## config.mk

```make
export PLATFORM = ihp-sg13g2
export DESIGN_NAME = bin_to_bcd_seq
export DESIGN_NICKNAME = d
export VERILOG_FILES = /design/src/rtl/bin_to_bcd_seq_pkg.sv /design/src/rtl/bin_to_bcd_seq_seg7_decode.sv /design/src/rtl/bin_to_bcd_seq.sv
export SDC_FILE = /design/constraint.sdc
export NUM_CORES = 1
export LEC_CHECK = 0
export BUFFER_PORTS_ARGS = -buffer_cell sg13g2_buf_2
export CORE_UTILIZATION = 48
export DETAILED_ROUTE_END_ITERATION = 8
export GPL_TIMING_DRIVEN = 0
export PLACE_DENSITY_LB_ADDON = 0.08
export SKIP_LAST_GASP = 1
export SLEW_MARGIN = 20
export SYNTH_ARGS = -nofsm -noshare
export SYNTH_HDL_FRONTEND = slang
export SYNTH_SLANG_ARGS = --single-unit
```

## constraint.sdc

```tcl
create_clock -name clk -period 2 [get_ports clk]
set_input_delay 0.1 -clock clk [delete_from_list [all_inputs] [get_ports clk]]
set_output_delay 0.1 -clock clk [all_outputs]
set_load 0.03 [all_outputs]
```

## src/rtl/bin_to_bcd_seq_pkg.sv

```systemverilog
// Shared encodings for the sequential binary-to-BCD converter: FSM states,
// double-dabble adjust constants and active-low 7-segment {g..a} patterns.
package bin_to_bcd_seq_pkg;

  typedef enum logic [1:0] {
    ST_IDLE = 2'd0,
    ST_CONV = 2'd1,
    ST_DONE = 2'd2
  } state_t;

  localparam logic [3:0] BCD_ADJ_THRESH = 4'd5;
  localparam logic [3:0] BCD_ADJ_ADD    = 4'd3;

  localparam logic [6:0] SEG_0     = 7'h40;
  localparam logic [6:0] SEG_1     = 7'h79;
  localparam logic [6:0] SEG_2     = 7'h24;
  localparam logic [6:0] SEG_3     = 7'h30;
  localparam logic [6:0] SEG_4     = 7'h19;
  localparam logic [6:0] SEG_5     = 7'h12;
  localparam logic [6:0] SEG_6     = 7'h02;
  localparam logic [6:0] SEG_7     = 7'h78;
  localparam logic [6:0] SEG_8     = 7'h00;
  localparam logic [6:0] SEG_9     = 7'h10;
  localparam logic [6:0] SEG_BLANK = 7'h7F;

  // Nibble correction applied before each shift; stays within 4 bits.
  function automatic logic [3:0] bcd_adj(input logic [3:0] nib);
    return (nib >= BCD_ADJ_THRESH) ? nib + BCD_ADJ_ADD : nib;
  endfunction

endpackage

```

## src/rtl/bin_to_bcd_seq_seg7_decode.sv

```systemverilog
// One BCD nibble to active-low 7-segment {g..a}; codes 10..15 show blank.
module bcd_seg7_decode
  import bin_to_bcd_seq_pkg::*;
(
  input  logic [3:0] digit,
  output logic [6:0] seg
);

  always_comb begin
    seg = SEG_BLANK;
    case (digit)
      4'd0: seg = SEG_0;
      4'd1: seg = SEG_1;
      4'd2: seg = SEG_2;
      4'd3: seg = SEG_3;
      4'd4: seg = SEG_4;
      4'd5: seg = SEG_5;
      4'd6: seg = SEG_6;
      4'd7: seg = SEG_7;
      4'd8: seg = SEG_8;
      4'd9: seg = SEG_9;
      default: seg = SEG_BLANK;
    endcase
  end

endmodule

```

## src/rtl/bin_to_bcd_seq.sv

```systemverilog
// Sequential shift-and-add-3 binary-to-BCD converter, one bit per clock.
// Optional registered 7-segment outputs when BIN_TO_BCD_SEVEN_SEG_EN is defined.
//
//   state   | meaning
//   IDLE    | in_ready=1, waiting for in_valid
//   CONV    | adjusting and shifting one bit per edge
//   DONE    | out_valid=1, result held until out_ready
module bin_to_bcd_seq
  import bin_to_bcd_seq_pkg::*;
#(
  parameter int IN_W   = 6,
  parameter int DIGITS = 2
) (
  input  logic                  clk,
  input  logic                  rst_n,
  input  logic                  in_valid,
  output logic                  in_ready,
  input  logic [IN_W-1:0]       in_data,
  output logic                  out_valid,
  input  logic                  out_ready,
  output logic [4*DIGITS-1:0]   bcd
`ifdef BIN_TO_BCD_SEVEN_SEG_EN
  ,
  output logic [7*DIGITS-1:0]   seg
`endif
);

  localparam int SH_W  = 4*DIGITS + IN_W;
  localparam int CNT_W = (IN_W > 1) ? $clog2(IN_W) : 1;
  localparam logic [CNT_W-1:0] CNT_LAST = CNT_W'(IN_W - 1);

  state_t            state;
  logic [CNT_W-1:0]  cnt;
  logic [SH_W-1:0]   sh;
  logic [SH_W-1:0]   sh_adj;
  logic [SH_W-1:0]   sh_next;

  // All digits adjusted in parallel, then the whole {bcd_acc,bin} shifts once.
  always_comb begin
    sh_adj = sh;
    for (int i = 0; i < DIGITS; i++) begin
      sh_adj[IN_W + 4*i +: 4] = bcd_adj(sh[IN_W + 4*i +: 4]);
    end
    sh_next = {sh_adj[SH_W-2:0], 1'b0};
  end

`ifdef BIN_TO_BCD_SEVEN_SEG_EN
  logic [7*DIGITS-1:0] seg_next;

  for (genvar g = 0; g < DIGITS; g++) begin : g_seg
    bcd_seg7_decode u_dec (
      .digit (sh_next[SH_W - 4*DIGITS + 4*g +: 4]),
      .seg   (seg_next[7*g +: 7])
    );
  end
`endif

  always_ff @(posedge clk or negedge rst_n) begin
    if (!rst_n) begin
      state     <= ST_IDLE;
      in_ready  <= 1'b1;
      out_valid <= 1'b0;
      bcd       <= '0;
      cnt       <= '0;
      sh        <= '0;
`ifdef BIN_TO_BCD_SEVEN_SEG_EN
      seg       <= '1;
`endif
    end else begin
      case (state)
        ST_IDLE: begin
          if (in_valid) begin
            sh       <= {{(4*DIGITS){1'b0}}, in_data};
            cnt      <= '0;
            in_ready <= 1'b0;
            state    <= ST_CONV;
          end
        end
        ST_CONV: begin
          sh  <= sh_next;
          cnt <= cnt + CNT_W'(1);
          if (cnt == CNT_LAST) begin
            bcd       <= sh_next[SH_W-1 -: 4*DIGITS];
`ifdef BIN_TO_BCD_SEVEN_SEG_EN
            seg       <= seg_next;
`endif
            out_valid <= 1'b1;
            state     <= ST_DONE;
          end
        end
        ST_DONE: begin
          if (out_ready) begin
            out_valid <= 1'b0;
            in_ready  <= 1'b1;
            state     <= ST_IDLE;
          end
        end
        default: begin
          out_valid <= 1'b0;
          in_ready  <= 1'b1;
          state     <= ST_IDLE;
        end
      endcase
    end
  end

endmodule

```

## ihp-sg13g2_excerpts/config.mk

```make
# Excerpt of ihp-sg13g2/config.mk
# The design's config.mk overrides what is set with ?=.
export DONT_USE_CELLS += \
sg13g2_lgcp_1 \
sg13g2_sighold \
sg13g2_slgcp_1 \
sg13g2_dfrbp_2
export MIN_ROUTING_LAYER    ?= Metal2
export MAX_ROUTING_LAYER    ?= Metal5
```

## ihp-sg13g2_excerpts/tech.lef

```lef
# Excerpt of ihp-sg13g2/lef/sg13g2_tech.lef
LAYER Metal2
  TYPE ROUTING ;
  DIRECTION VERTICAL ;
  PITCH 0.48 ;
  WIDTH 0.20 ;
END Metal2
LAYER Metal3
  TYPE ROUTING ;
  DIRECTION HORIZONTAL ;
  PITCH 0.42 ;
  WIDTH 0.20 ;
END Metal3
LAYER Metal4
  TYPE ROUTING ;
  DIRECTION VERTICAL ;
  PITCH 0.48 ;
  WIDTH 0.20 ;
END Metal4
LAYER Metal5
  TYPE ROUTING ;
  DIRECTION HORIZONTAL ;
  PITCH 0.42 ;
  WIDTH 0.20 ;
END Metal5
# Excerpt of ihp-sg13g2/lef/sg13g2_stdcell.lef
SITE CoreSite
  CLASS CORE ;
  SIZE 0.48 BY 3.78 ;
END CoreSite
```

## ihp-sg13g2_excerpts/setRC.tcl

```tcl
# Excerpt of ihp-sg13g2/setRC.tcl
# Resistance in kohm and capacitance in pF, per um of wire. Final timing uses extracted values instead.
set_layer_rc -layer Metal2 -resistance 2.53519E-03 -capacitance 1.69121E-04
set_layer_rc -layer Metal3 -resistance 1.54329E-03 -capacitance 1.82832E-04
set_layer_rc -layer Metal4 -resistance 6.31424E-04 -capacitance 1.66454E-04
set_layer_rc -layer Metal5 -resistance 6.84051E-04 -capacitance 8.57431E-05
set_wire_rc -signal -resistance 2.07259E-03 -capacitance 1.73072E-04
set_wire_rc -clock -resistance 2.48603E-03 -capacitance 1.44812E-04
```

## ihp-sg13g2_excerpts/cells.lib

```liberty
/* An excerpt, not the whole library; the values are those that the flow read. Cells: for some kinds
   of gate, the type with the most instances after synthesis of the first run. It also covers part
   of the worst setup path after synthesis of the first run. Some of that path's arcs have their
   delay table, with only the index points near the path's slews and loads. Where several tables fit
   an arc's edges, the slowest sets its delay; tables that set no delay on this path are left out.
   Other cells, attributes and tables are omitted. */
/* ihp-sg13g2/lib/sg13g2_stdcell_typ_1p20V_25C.lib */
library (sg13g2_stdcell_typ_1p20V_25C) {
  delay_model : table_lookup;
  capacitive_load_unit (1,pf);
  leakage_power_unit : "1pW";
  time_unit : "1ns";
  voltage_unit : "1V";
  input_threshold_pct_fall : 50;
  input_threshold_pct_rise : 50;
  nom_temperature : 25;
  nom_voltage : 1.2;
  output_threshold_pct_fall : 50;
  output_threshold_pct_rise : 50;
  slew_lower_threshold_pct_fall : 20;
  slew_lower_threshold_pct_rise : 20;
  slew_upper_threshold_pct_fall : 80;
  slew_upper_threshold_pct_rise : 80;
  operating_conditions (sg13g2_stdcell_typ_1p20V_25C) {
    process : 1;
    temperature : 25;
    voltage : 1.2;
  }
  lu_table_template (TIMING_DELAY_7x7ds1) {
    variable_1 : input_net_transition;
    variable_2 : total_output_net_capacitance;
  }
  cell (sg13g2_a21oi_1) {
    area : 9.072;
    cell_leakage_power : 114.477;
    pin (Y) {
      direction : "output";
      function : "!((A1*A2)+B1)";
    }
    pin (A1) {
      direction : "input";
      capacitance : 0.00301392;
    }
    pin (A2) {
      direction : "input";
      capacitance : 0.00304949;
    }
    pin (B1) {
      direction : "input";
      capacitance : 0.00287829;
    }
  }
  cell (sg13g2_a21oi_2) {
    area : 14.5152;
    pin (Y) {
      direction : "output";
      function : "!((A1*A2)+B1)";
      timing () {
        related_pin : "B1";
        timing_sense : negative_unate;
        timing_type : combinational;
        when : "(A1 * !A2)";
        cell_rise (TIMING_DELAY_7x7ds1) {
          index_1 ("0.0186, 0.0966");
          index_2 ("0.001, 0.0468");
          values ( \
            "0.0401992, 0.177198", \
            "0.0660543, 0.212434" \
          );
        }
      }
    }
    pin (A1) {
      direction : "input";
      capacitance : 0.00581304;
    }
    pin (A2) {
      direction : "input";
      capacitance : 0.00608028;
    }
    pin (B1) {
      direction : "input";
      capacitance : 0.00564011;
    }
  }
  cell (sg13g2_buf_8) {
    area : 23.5872;
    pin (X) {
      direction : "output";
      function : "A";
      timing () {
        related_pin : "A";
        timing_sense : positive_unate;
        timing_type : combinational;
        cell_rise (TIMING_DELAY_7x7ds1) {
          index_1 ("0.0966, 0.174, 0.3294");
          index_2 ("0.001, 0.1872");
          values ( \
            "0.0936785, 0.167695", \
            "0.118276, 0.194256", \
            "0.153844, 0.234287" \
          );
        }
      }
    }
    pin (A) {
      direction : "input";
      capacitance : 0.00856578;
    }
  }
  cell (sg13g2_dfrbpq_1) {
    area : 48.9888;
    cell_leakage_power : 510.516;
    pin (Q) {
      direction : "output";
      function : "IQ";
      timing () {
        related_pin : "CLK";
        timing_sense : non_unate;
        timing_type : rising_edge;
        cell_fall (TIMING_DELAY_7x7ds1) {
          index_1 ("0.0186, 0.0966, 0.174");
          index_2 ("0.001, 0.0234");
          values ( \
            "0.154285, 0.209118", \
            "0.191894, 0.246853", \
            "0.217177, 0.272107" \
          );
        }
      }
    }
    pin (CLK) {
      direction : "input";
      capacitance : 0.00276968;
    }
    pin (D) {
      direction : "input";
      capacitance : 0.00141962;
    }
    pin (RESET_B) {
      direction : "input";
      capacitance : 0.00508666;
    }
    ff (IQ,IQN) {
      clear : "RESET_B'";
      clocked_on : "CLK";
      next_state : "D";
    }
  }
  cell (sg13g2_inv_1) {
    area : 5.4432;
    cell_leakage_power : 63.0032;
    pin (Y) {
      direction : "output";
      function : "!(A)";
    }
    pin (A) {
      direction : "input";
      capacitance : 0.00286745;
    }
  }
  cell (sg13g2_nand2b_2) {
    area : 14.5152;
    pin (Y) {
      direction : "output";
      function : "!(!A_N*B)";
      timing () {
        related_pin : "A_N";
        timing_sense : positive_unate;
        timing_type : combinational;
        cell_fall (TIMING_DELAY_7x7ds1) {
          index_1 ("0.0186, 0.0966, 0.174");
          index_2 ("0.001, 0.0468");
          values ( \
            "0.0842136, 0.188233", \
            "0.122387, 0.226631", \
            "0.148539, 0.254066" \
          );
        }
      }
    }
    pin (A_N) {
      direction : "input";
      capacitance : 0.00219968;
    }
    pin (B) {
      direction : "input";
      capacitance : 0.00561566;
    }
  }
  cell (sg13g2_nor2_2) {
    area : 10.8864;
    pin (Y) {
      direction : "output";
      function : "!(A+B)";
      timing () {
        related_pin : "B";
        timing_sense : negative_unate;
        timing_type : combinational;
        cell_fall (TIMING_DELAY_7x7ds1) {
          index_1 ("0.0186, 0.0966, 0.174");
          index_2 ("0.001, 0.0234, 0.039");
          values ( \
            "0.0197571, 0.0476104, 0.0650549", \
            "0.0386333, 0.0870498, 0.10944", \
            "0.0485818, 0.112864, 0.141504" \
          );
        }
      }
    }
    pin (A) {
      direction : "input";
      capacitance : 0.00580332;
    }
    pin (B) {
      direction : "input";
      capacitance : 0.00560432;
    }
  }
  cell (sg13g2_nor3_2) {
    area : 16.3296;
    pin (Y) {
      direction : "output";
      function : "!(A+B+C)";
      timing () {
        related_pin : "B";
        timing_sense : negative_unate;
        timing_type : combinational;
        cell_rise (TIMING_DELAY_7x7ds1) {
          index_1 ("0.0186, 0.0966, 0.174");
          index_2 ("0.001, 0.0468");
          values ( \
            "0.0646975, 0.269395", \
            "0.0892436, 0.298488", \
            "0.103805, 0.324675" \
          );
        }
      }
    }
    pin (A) {
      direction : "input";
      capacitance : 0.00575969;
    }
    pin (B) {
      direction : "input";
      capacitance : 0.0057518;
    }
    pin (C) {
      direction : "input";
      capacitance : 0.00557185;
    }
  }
  cell (sg13g2_o21ai_1) {
    area : 9.072;
    cell_leakage_power : 126.64;
    pin (Y) {
      direction : "output";
      function : "!((A1+A2)*B1)";
    }
    pin (A1) {
      direction : "input";
      capacitance : 0.00337155;
    }
    pin (A2) {
      direction : "input";
      capacitance : 0.0033406;
    }
    pin (B1) {
      direction : "input";
      capacitance : 0.00320963;
    }
  }
}
```

Word level (Yosys, flattened, before mapping)
Cells that the tools add are included.
{"block": "word_totals", "latch_bits": 0, "word_cells": 42, "rom_bits": 0, "output_inout_bits": 10, "ff_bits": 29, "mem_count": 0, "input_bits": 10, "mem_bits_rw": 0}
{"block": "op_classes", "reduce_logical": 7, "shift": 0, "n_mul": 0, "add_sub_neg": 3, "n_div": 0, "n_mux": 16, "n_lt_le_gt_ge": 2, "bitwise_logic": 2, "eq_ne": 6}
{"op": "14-bit case mux with 2 select lines", "n": 1}
{"op": "14-bit 2-to-1 mux", "n": 1}
{"op": "3-bit AND reduction", "n": 3}
{"op": "4-bit by 3-bit greater-or-equal comparator with 1-bit output, second input constant", "n": 2}
{"op": "2-bit 2-to-1 mux", "n": 3}
{"op": "3-bit 2-to-1 mux", "n": 2}
{"op": "2-bit != test, second input constant", "n": 3}
{"op": "1-bit case mux with 3 select lines", "n": 2}
{"op": "2-bit case mux with 3 select lines", "n": 1}
{"op": "3-bit case mux with 2 select lines", "n": 1}
{"op": "4-bit by 2-bit adder with 4-bit output, second input constant", "n": 1}
{"op": "1-bit 2-to-1 mux", "n": 4}
{"op": "4-bit 2-to-1 mux", "n": 1}
{"op": "2-bit AND reduction", "n": 2}
{"op": "3-bit by 1-bit adder with 3-bit output, second input constant", "n": 1}
{"op": "3-bit by 2-bit adder with 3-bit output, second input constant", "n": 1}
{"op": "3-bit equality test, second input constant", "n": 1}
{"op": "2-bit by 1-bit equality test with 1-bit output, second input constant", "n": 1}
{"op": "2-bit equality test, second input constant", "n": 1}
{"op": "2-bit zero test", "n": 1}
{"op": "1-bit inverter", "n": 2}
{"op": "2-bit nonzero test", "n": 1}

Longest topological paths before layout
Gate-level depths: netlist of the first run.
{"block": "depth", "ltp_word": 3, "mapped_depth": 6, "ltp_nobuf": 4}

Worst setup path after synthesis of the first run
No wires, ideal clock.
{"block": "synth_timing", "path_kind": "flip-flop to flip-flop", "from": "register state[1]", "to": "register bcd[1]", "n_path_buf": 1, "required_time_ps": 1879, "arrival_ps": 785, "path_stages_with_launch": 6, "path_slack_ps": 1094, "setup_ps": 121, "path_cell_list": "dfrbpq_1 nand2b_2 nor3_2 buf_8 nor2_2 a21oi_2"}
{"block": "synth_between", "elab_chain_len": 2}
{"item": "from (decl)", "line": "bin_to_bcd_seq.sv:32", "rtl": "state_t state;"}
{"item": "from (signal assigned)", "line": "bin_to_bcd_seq.sv:60", "rtl": "state <= ST_IDLE;"}
{"item": "from (signal assigned)", "line": "bin_to_bcd_seq.sv:76", "rtl": "state <= ST_CONV;"}
{"item": "from (signal assigned)", "line": "bin_to_bcd_seq.sv:88", "rtl": "state <= ST_DONE;"}
{"item": "2-bit by 1-bit equality test with 1-bit output", "line": "bin_to_bcd_seq.sv:70", "rtl": "case (state)"}
{"item": "2-bit AND reduction (no source line)"}
{"item": "to (signal assigned)", "line": "bin_to_bcd_seq.sv:83", "rtl": "bcd <= sh_next[SH_W-1 -: 4*DIGITS];"}
{"item": "to (decl)", "line": "bin_to_bcd_seq.sv:21", "rtl": "output logic [4*DIGITS-1:0] bcd"}
No other way between the ends.
A chain may end at the register's enable or synchronous reset.

Final worst setup path of the first run
{"block": "layout_timing", "from": "register state[1]", "to": "register state[1]"}
{"block": "layout_between", "elab_chain_len": 3, "elab_cells_between_ends": 8, "classes_between": "eq/ne (5); mux (1); reduce/logical (2)"}
{"item": "2-bit by 1-bit equality test with 1-bit output, or another cell as far along", "line": "bin_to_bcd_seq.sv:70"}
{"item": "2-bit != test (no source line)"}
{"item": "3-bit AND reduction (no source line)"}
Parallel ways exist; a longest one is shown, timed or not.

The excerpt's cells in the synthesized netlist of the first run
{"cell": "dfrbpq_1", "n": 29, "area_um2": 1420.7}
{"cell": "o21ai_1", "n": 20, "area_um2": 181.4}
{"cell": "inv_1", "n": 13, "area_um2": 70.8}
{"cell": "a21oi_1", "n": 11, "area_um2": 99.8}
{"cell": "a21oi_2", "n": 4, "area_um2": 58.1}
{"cell": "nor2_2", "n": 4, "area_um2": 43.5}
{"cell": "buf_8", "n": 2, "area_um2": 47.2}
{"cell": "nor3_2", "n": 1, "area_um2": 16.3}
{"cell": "nand2b_2", "n": 1, "area_um2": 14.5}
{"cell": "types not in the excerpt (15)", "n": 59, "area_um2": 589.5}
{"cell": "total", "n": 144, "area_um2": 2541.7}

Cell delays on the worst setup path before layout of the first run
No wires, ideal clock.
{"block": "synth_path_start", "path_kind": "flip-flop to flip-flop", "launch_clock_arrival_ns": 0.0000}
{"cell": "dfrbpq_1", "arc": "CLK to Q", "edge_in_out": "rise to fall", "input_transition_ns": 0.0000, "fanout": 7, "load_cap_pF": 0.0226, "arc_delay_ns": 0.1981}
{"cell": "nand2b_2", "arc": "A_N to Y", "edge_in_out": "fall to fall", "input_transition_ns": 0.0764, "fanout": 5, "load_cap_pF": 0.0165, "arc_delay_ns": 0.1477}
{"cell": "nor3_2", "arc": "B to Y", "edge_in_out": "fall to rise", "input_transition_ns": 0.0639, "fanout": 5, "load_cap_pF": 0.0291, "arc_delay_ns": 0.2062}
{"cell": "buf_8", "arc": "A to X", "edge_in_out": "rise to rise", "input_transition_ns": 0.2173, "fanout": 10, "load_cap_pF": 0.0520, "arc_delay_ns": 0.1494}
{"cell": "nor2_2", "arc": "B to Y", "edge_in_out": "rise to fall", "input_transition_ns": 0.0471, "fanout": 1, "load_cap_pF": 0.0055, "arc_delay_ns": 0.0338}
{"cell": "a21oi_2", "arc": "B1 to Y", "edge_in_out": "fall to rise", "input_transition_ns": 0.0441, "fanout": 1, "load_cap_pF": 0.0014, "arc_delay_ns": 0.0499}
{"block": "synth_path_end", "arrival_ns": 0.7850, "required_time_ns": 1.8789, "path_slack_ns": 1.0939}

==> flow_summary.json, run 1 <==
{
  "status": "complete, no violations",
  "rows": 18,
  "tightest_slew_ns": 0.287,
  "cts_resized": 0,
  "cp-end-kind": "flop",
  "worstPathRequired_ns": 2.10,
  "nWellTaps": 0,
  "n_antenna_cell": 0,
  "clockBufferDepth": 2,
  "startpoint": "state[1]$_DFFE_PN0P_",
  "synth-compound-area-share": 0.169,
  "p_switching_uw": 707,
  "cts_setup_buffers": 0,
  "initial_utilization": 0.515,
  "ios": 20,
  "insertion_delay_ns": 0.22,
  "irDropWorstVdd_mv": 5.42,
  "htree_levels": 3,
  "grt_overflow": 0,
  "hold_buffers": 0,
  "ys_seq_elements": 29,
  "crit_chain": "nand2b_2 -> nor3_2 -> buf_8 -> buf_1 -> or2_1",
  "netlist_area_mm2": 0.00254,
  "drt_pre_antenna_iters": 5,
  "place_congestion": 0.455,
  "cts_tree": "done",
  "synth_area_per_cell_um2": 17.7,
  "fanout_violations": 0,
  "synth_mux_area_frac": 0.0428,
  "clk_pin_slew_ns": 0.04,
  "synth_xor_area_frac": 0.0114,
  "slowest_delay_ns": 0.27,
  "synth.area.top_cells": "dfrbpq_1 56%, o21ai_1 7.1%, mux2_1 4.3%, a21oi_1 3.9%, inv_1 2.8%",
  "final_cells": 185,
  "worstReg2RegEnd": "state[1]$_DFFE_PN0P_",
  "dp_cells": 173,
  "r2r_cells": 5,
  "grt_pass1_vias": 1144,
  "dieHeight_um": 108,
  "crit_path_start_kind": "flop",
  "post_drt_wl_per_cell_um": 23.0,
  "die_w_um": 108,
  "cp.depth": 5,
  "ys_seq_area_frac": 0.559,
  "power_frac_seq": 0.533,
  "postLayoutCoreUtil": 0.595,
  "hp-class": "primary input to flop",
  "num_vias": 1093,
  "layout.area.seq_mm2": 0.00142,
  "dieArea_mm2": 0.0116,
  "synth_warnings": 1,
  "dp_hpwl_um": 3130,
  "fin_crit_sh": 0.653,
  "drtIter0Drc": 70,
  "grt_setup_unrepaired": "no",
  "antenna_found_initial": 0,
  "min_period_ns": 1.31,
  "synth_top_area_frac": 0.559,
  "crit_buf_inv": 2,
  "synth-simple-area-share": 0.158,
  "intPower_uw": 1640,
  "multiInputGateArea_um2": 971,
  "crit_end": "state[1]$_DFFE_PN0P_",
  "synth_top_area_cell": "dfrbpq_1",
  "crit_fanout": 8,
  "netlist_instances": 144,
  "synthToLayoutAreaGrowth_pct": 15.4,
  "ys_types": 24,
  "setup_violations": 0,
  "wl_um": 4260,
  "cp_data_arrival_time_ns": 1.41,
  "criticalPathCategory": "flop to flop",
  "fin_setup_tns_ns": 0,
  "final_nets": 194,
  "dr_wl_metal4_um": 57,
  "wl_metal3_um": 1820,
  "p_comb_frac": 0.333,
  "nFillCells": 273,
  "drv_cap": 0,
  "ant_nets": 0,
  "core_area_mm2": 0.00493,
  "leakagePower_uw": 0.139,
  "slew_headroom": 0.886,
  "syn_nets": 154,
  "total_power_uw": 2350,
  "reg2reg_slack_ns": 0.69,
  "worst_clock_skew_ns": 0.00566,
  "grt_usage": 0.0584,
  "drive_gt1_frac": 0.232,
  "viasPerCell": 5.91,
  "power.density_mw_per_mm2": 800,
  "synth_comb_area_leader": "compound AO/OA/AOI/OAI gates",
  "grt_max_degree": 9,
  "drc_errors": 0,
  "timing.rr.start": "state[1]$_DFFE_PN0P_",
  "portBuffers": 19,
  "path_delay_family": "simple AND/OR/NAND/NOR gates",
  "clock.fmax_mhz": 765,
  "cts-root-buf": "buf_4",
  "slew_viol_final": 0,
  "cts_buffers": 9,
  "crit_slowest_cell": "nor3_2",
  "final-hold-violation-count": 0,
  "mostFrequentLayoutCells": "29 x dfrbpq_1, 21 x buf_2, 20 x o21ai_1, 16 x inv_1, 12 x buf_1",
  "final_common_cell": "dfrbpq_1",
  "swShare": 0.301,
  "grt_pass1_wl_um": 7050,
  "clockPowerShare": 0.134,
  "wl_metal2_um": 2380,
  "clock_sinks": 29
}
## how the worst min path moves through the flow
stage | startpoint | end | slack [ns] | cells after the start
after floorplan | rst_n | bcd[0]$_DFFE_PN0P_ | 0.20 | 0
after global placement | sh[3]$_DFFE_PN0P_ | sh[3]$_DFFE_PN0P_ | 0.27 | 2
after detailed placement | sh[2]$_DFFE_PN0P_ | sh[2]$_DFFE_PN0P_ | 0.28 | 2
after CTS | in_data[1] | sh[1]$_DFFE_PN0P_ | 0.09 | 3
after global routing | in_data[1] | sh[1]$_DFFE_PN0P_ | 0.09 | 3
final | in_data[1] | sh[1]$_DFFE_PN0P_ | 0.09 | 3
## state kept, by name (all words and copies together) (netlist names)
| name | flops |
|---|---|
| bcd | 8 |
| cnt | 3 |
| in_ready | 1 |
| out_valid | 1 |
| sh | 14 |
| state | 2 |
## logic make-up after synthesis
| kind of cell | Yosys count |
|---|---|
| and+or+nand+nor | 45 |
| AOI/OAI and AO/OA | 43 |
| DFF | 29 |
| buffers and inverters | 19 |
| muxes | 6 |
| xor gates and xnor gates | 2 |
## worst min-delay path, delay by kind of cell
family                 cells  cell delay [ns]
AO/OA/AOI/OAI              2             0.11
buffers and inverters      1             0.06
## routing by layer
layer,global-route usage,vias up,part of all wire
Metal2,0.157,483,0.56
Metal3,0.0853,18,0.43
Metal1,-,592,-
Metal4,0,0,0.013
Metal5,0,-,0
## cell usage after synthesis
cell type / number
xnor2_1: 2
a21o_1: 2
nor3_1: 4
inv_1: 13
nand4_1: 1
and2_1: 7
nor2_1: 8
mux2_1: 6
buf_8: 2
a21oi_1: 11
nor2_2: 4
nor3_2: 1
nand2_1: 9
buf_1: 2
a22oi_1: 6
nand2b_1: 3
buf_2: 2
a21oi_2: 4
nor2b_1: 5
or2_1: 1
nor2b_2: 1
o21ai_1: 20
dfrbpq_1: 29
nand2b_2: 1
## per-stage QoR
| stage | hold slack, ns | cell area [um^2] | setup WS, ns |
|---|---|---|---|
| 3_3_place_gp | 0.273 | 2710 | 0.928 |
| 6_report | 0.0936 | 2930 | 0.693 |
| 3_5_place_dp | 0.281 | 2790 | 0.691 |
| 2_1_floorplan | 0.197 | 2540 | 1.09 |
| 4_1_cts | 0.0887 | 2930 | 0.674 |
| 5_1_grt | 0.0878 | 2930 | 0.589 |
## layout make-up
cell class / count / share of cell area
inverter: 13 / 0.0241
sequential: 29 / 0.484
multi-input combinational: 96 / 0.331
timing repair buffer: 29 / 0.0835
buffer: 6 / 0.0272
clock inverter: 3 / 0.00557
clock buffer: 9 / 0.0445
## power by group through the flow
stage / combinational [uW] / clock (uW) / sequential, uW
6_report: 782 / 315 / 1250
2_1_floorplan: 492 / 0 / 1310
3_5_place_dp: 783 / 0 / 1260
5_1_grt: 869 / 347 / 1280
3_3_place_gp: 738 / 0 / 1250
4_1_cts: 790 / 323 / 1250
Power figures use the tool's default switching activity.
==> run 2, diff against run 1 <==
==> constraint.sdc (replaced) <==
create_clock -name clk -period 1.15 [get_ports clk]
set_input_delay 0.0575 -clock clk [delete_from_list [all_inputs] [get_ports clk]]
set_output_delay 0.0575 -clock clk [all_outputs]
set_load 0.03 [all_outputs]
==> run 2 against run 1 <==
Net effect: clock skew decreased by 0.0011 ns; wire length rose by 0.99%; flip-flop and latch count did not move; final cell count increased by 1.6%; largest cell class unchanged.
==> flow_summary.json, run 2 (synthesis results as in run 1) <==
{
  "status": "complete, no violations",
  "num_vias": 1108,
  "dp_worst_setup_slack_ns": -0.159,
  "grt_usage": 0.0587,
  "largest_register_ffs": 14,
  "hp-class": "primary input to flop",
  "grt_max_degree": 9,
  "drc_errors": 0,
  "drive_gt1_frac": 0.245,
  "nWellTaps": 0,
  "min_period_ns": 1.08,
  "crit_fanout": 7,
  "grt_pass1_vias": 1149,
  "clk_pin_slew_ns": 0.04,
  "clockBufferDepth": 2,
  "leakagePower_uw": 0.138,
  "fin_setup_tns_ns": 0,
  "clock.fmax_mhz": 925,
  "fin_crit_sh": 0.940,
  "insertion_delay_ns": 0.22,
  "setup_violations": 0,
  "n_antenna_cell": 0,
  "total_power_uw": 4100,
  "crit_path_start_kind": "flop",
  "irDropWorstVdd_mv": 9.42,
  "drtIter0Drc": 78,
  "ios": 20,
  "synthToLayoutAreaGrowth_pct": 16.5,
  "dieHeight_um": 108,
  "drt_pre_antenna_iters": 4,
  "fanout_violations": 0,
  "path_delay_family": "simple AND/OR/NAND/NOR gates",
  "portBuffers": 19,
  "crit_buf_inv": 1,
  "slowest_delay_ns": 0.23,
  "grt_pass1_wl_um": 7070,
  "post_drt_wl_per_cell_um": 22.9,
  "place_congestion": 0.455,
  "cts_buffers": 9,
  "cts-root-buf": "buf_4",
  "initial_utilization": 0.515,
  "reg_top3": "sh: 14 flops, bcd: 8 flops, cnt: 3 flops",
  "cts_tree": "done",
  "final_common_cell": "dfrbpq_1",
  "slew_viol_final": 0,
  "nFillCells": 275,
  "viasPerCell": 5.89,
  "die_w_um": 108,
  "antenna_found_initial": 0,
  "htree_levels": 3,
  "worstPathRequired_ns": 1.25,
  "drv_cap": 0,
  "top_register": "sh",
  "hold_buffers": 0,
  "dp_hpwl_um": 3130,
  "criticalPathCategory": "flop to flop",
  "tightest_slew_ns": 0.249,
  "final_nets": 197,
  "crit_slowest_cell": "dfrbpq_1",
  "grt_setup_unrepaired": "no",
  "ant_nets": 0,
  "wl_um": 4300,
  "postLayoutSetupSlackWorst_ns": 0.0690,
  "final-hold-violation-count": 0,
  "cp_data_arrival_time_ns": 1.18,
  "crit_chain": "nand2b_2 -> nor3_2 -> buf_1 -> mux2_1",
  "clock_sinks": 29,
  "grt_overflow": 0,
  "mostFrequentLayoutCells": "29 x dfrbpq_1, 24 x buf_2, 20 x o21ai_1, 16 x inv_1, 12 x buf_1",
  "cp-end-kind": "flop",
  "dieArea_mm2": 0.0116,
  "power.density_mw_per_mm2": 1390,
  "core_area_mm2": 0.00493,
  "rows": 18,
  "worst_clock_skew_ns": 0.00457,
  "slew_headroom": 0.901
}
[run 2: changes by cell type in the layout (fill, tap and decap cells not counted)]
cell	change
buf_2	+3
[run 2: worst register-to-register path, stage by stage (launching register included)]
cell      delay, ns
dfrbpq_1       0.23
nand2b_2       0.18
nor3_2         0.16
buf_1          0.19
mux2_1         0.20
[run 2: metrics by stage]
| stage | hold WS (ns) | instances | cell area [um^2] | util |
|---|---|---|---|---|
| 3_3_place_gp | 0.268 | 163 | 2710 | 0.550 |
| 2_1_floorplan | 0.155 | 144 | 2540 | - |
| 6_report | 0.0516 | 188 | 2960 | 0.600 |
| 5_1_grt | 0.0453 | 188 | 2960 | 0.600 |
| 3_5_place_dp | 0.278 | 173 | 2790 | 0.565 |
| 4_1_cts | 0.0462 | 186 | 2940 | 0.597 |
[run 2: worst paths after layout]
check / slack (ns) / start / cells after the start / to
setup / recovery: 0.07 / state[1]$_DFFE_PN0P_ / 4 / bcd[0]$_DFFE_PN0P_
hold / removal: 0.05 / in_data[1] / 3 / sh[1]$_DFFE_PN0P_
setup reg to reg: 0.07 / state[1]$_DFFE_PN0P_ / 4 / bcd[0]$_DFFE_PN0P_
hold reg to reg: 0.29 / sh[3]$_DFFE_PN0P_ / 2 / sh[3]$_DFFE_PN0P_
max in group asynchronous: 0.57 / rst_n / 3 / sh[3]$_DFFE_PN0P_
min in group asynchronous: 0.23 / rst_n / 2 / bcd[4]$_DFFE_PN0P_
[run 2: per-layer routing]
layer	part of all wire	routed length (um)	global-route usage
Metal2	0.54	2330	0.156
Metal3	0.44	1870	0.0872
Metal4	0.023	97	0
Metal5	0	0	0
[run 2: power breakdown]
group          switching (uW)  total, uW  internal (uW)
clock                     250        543            293
sequential                203       2170           1970
combinational             777       1390            609
total                    1230       4100           2870
[run 2: repair_timing]
item	4_1_cts	5_1_grt
resized for setup	1	1
pin swaps	1	1
setup endpoints to repair	5	12
setup buffers	1	2
[run 2: area by class of cell]
type / count / area [um^2] / area share
multi-input combinational: 96 / 971 / 0.328
inverter: 13 / 70.8 / 0.0239
clock buffer: 9 / 131 / 0.0441
sequential: 29 / 1420 / 0.480
timing repair buffer: 32 / 272 / 0.0919
buffer: 6 / 79.8 / 0.0270
clock inverter: 3 / 16.3 / 0.00551
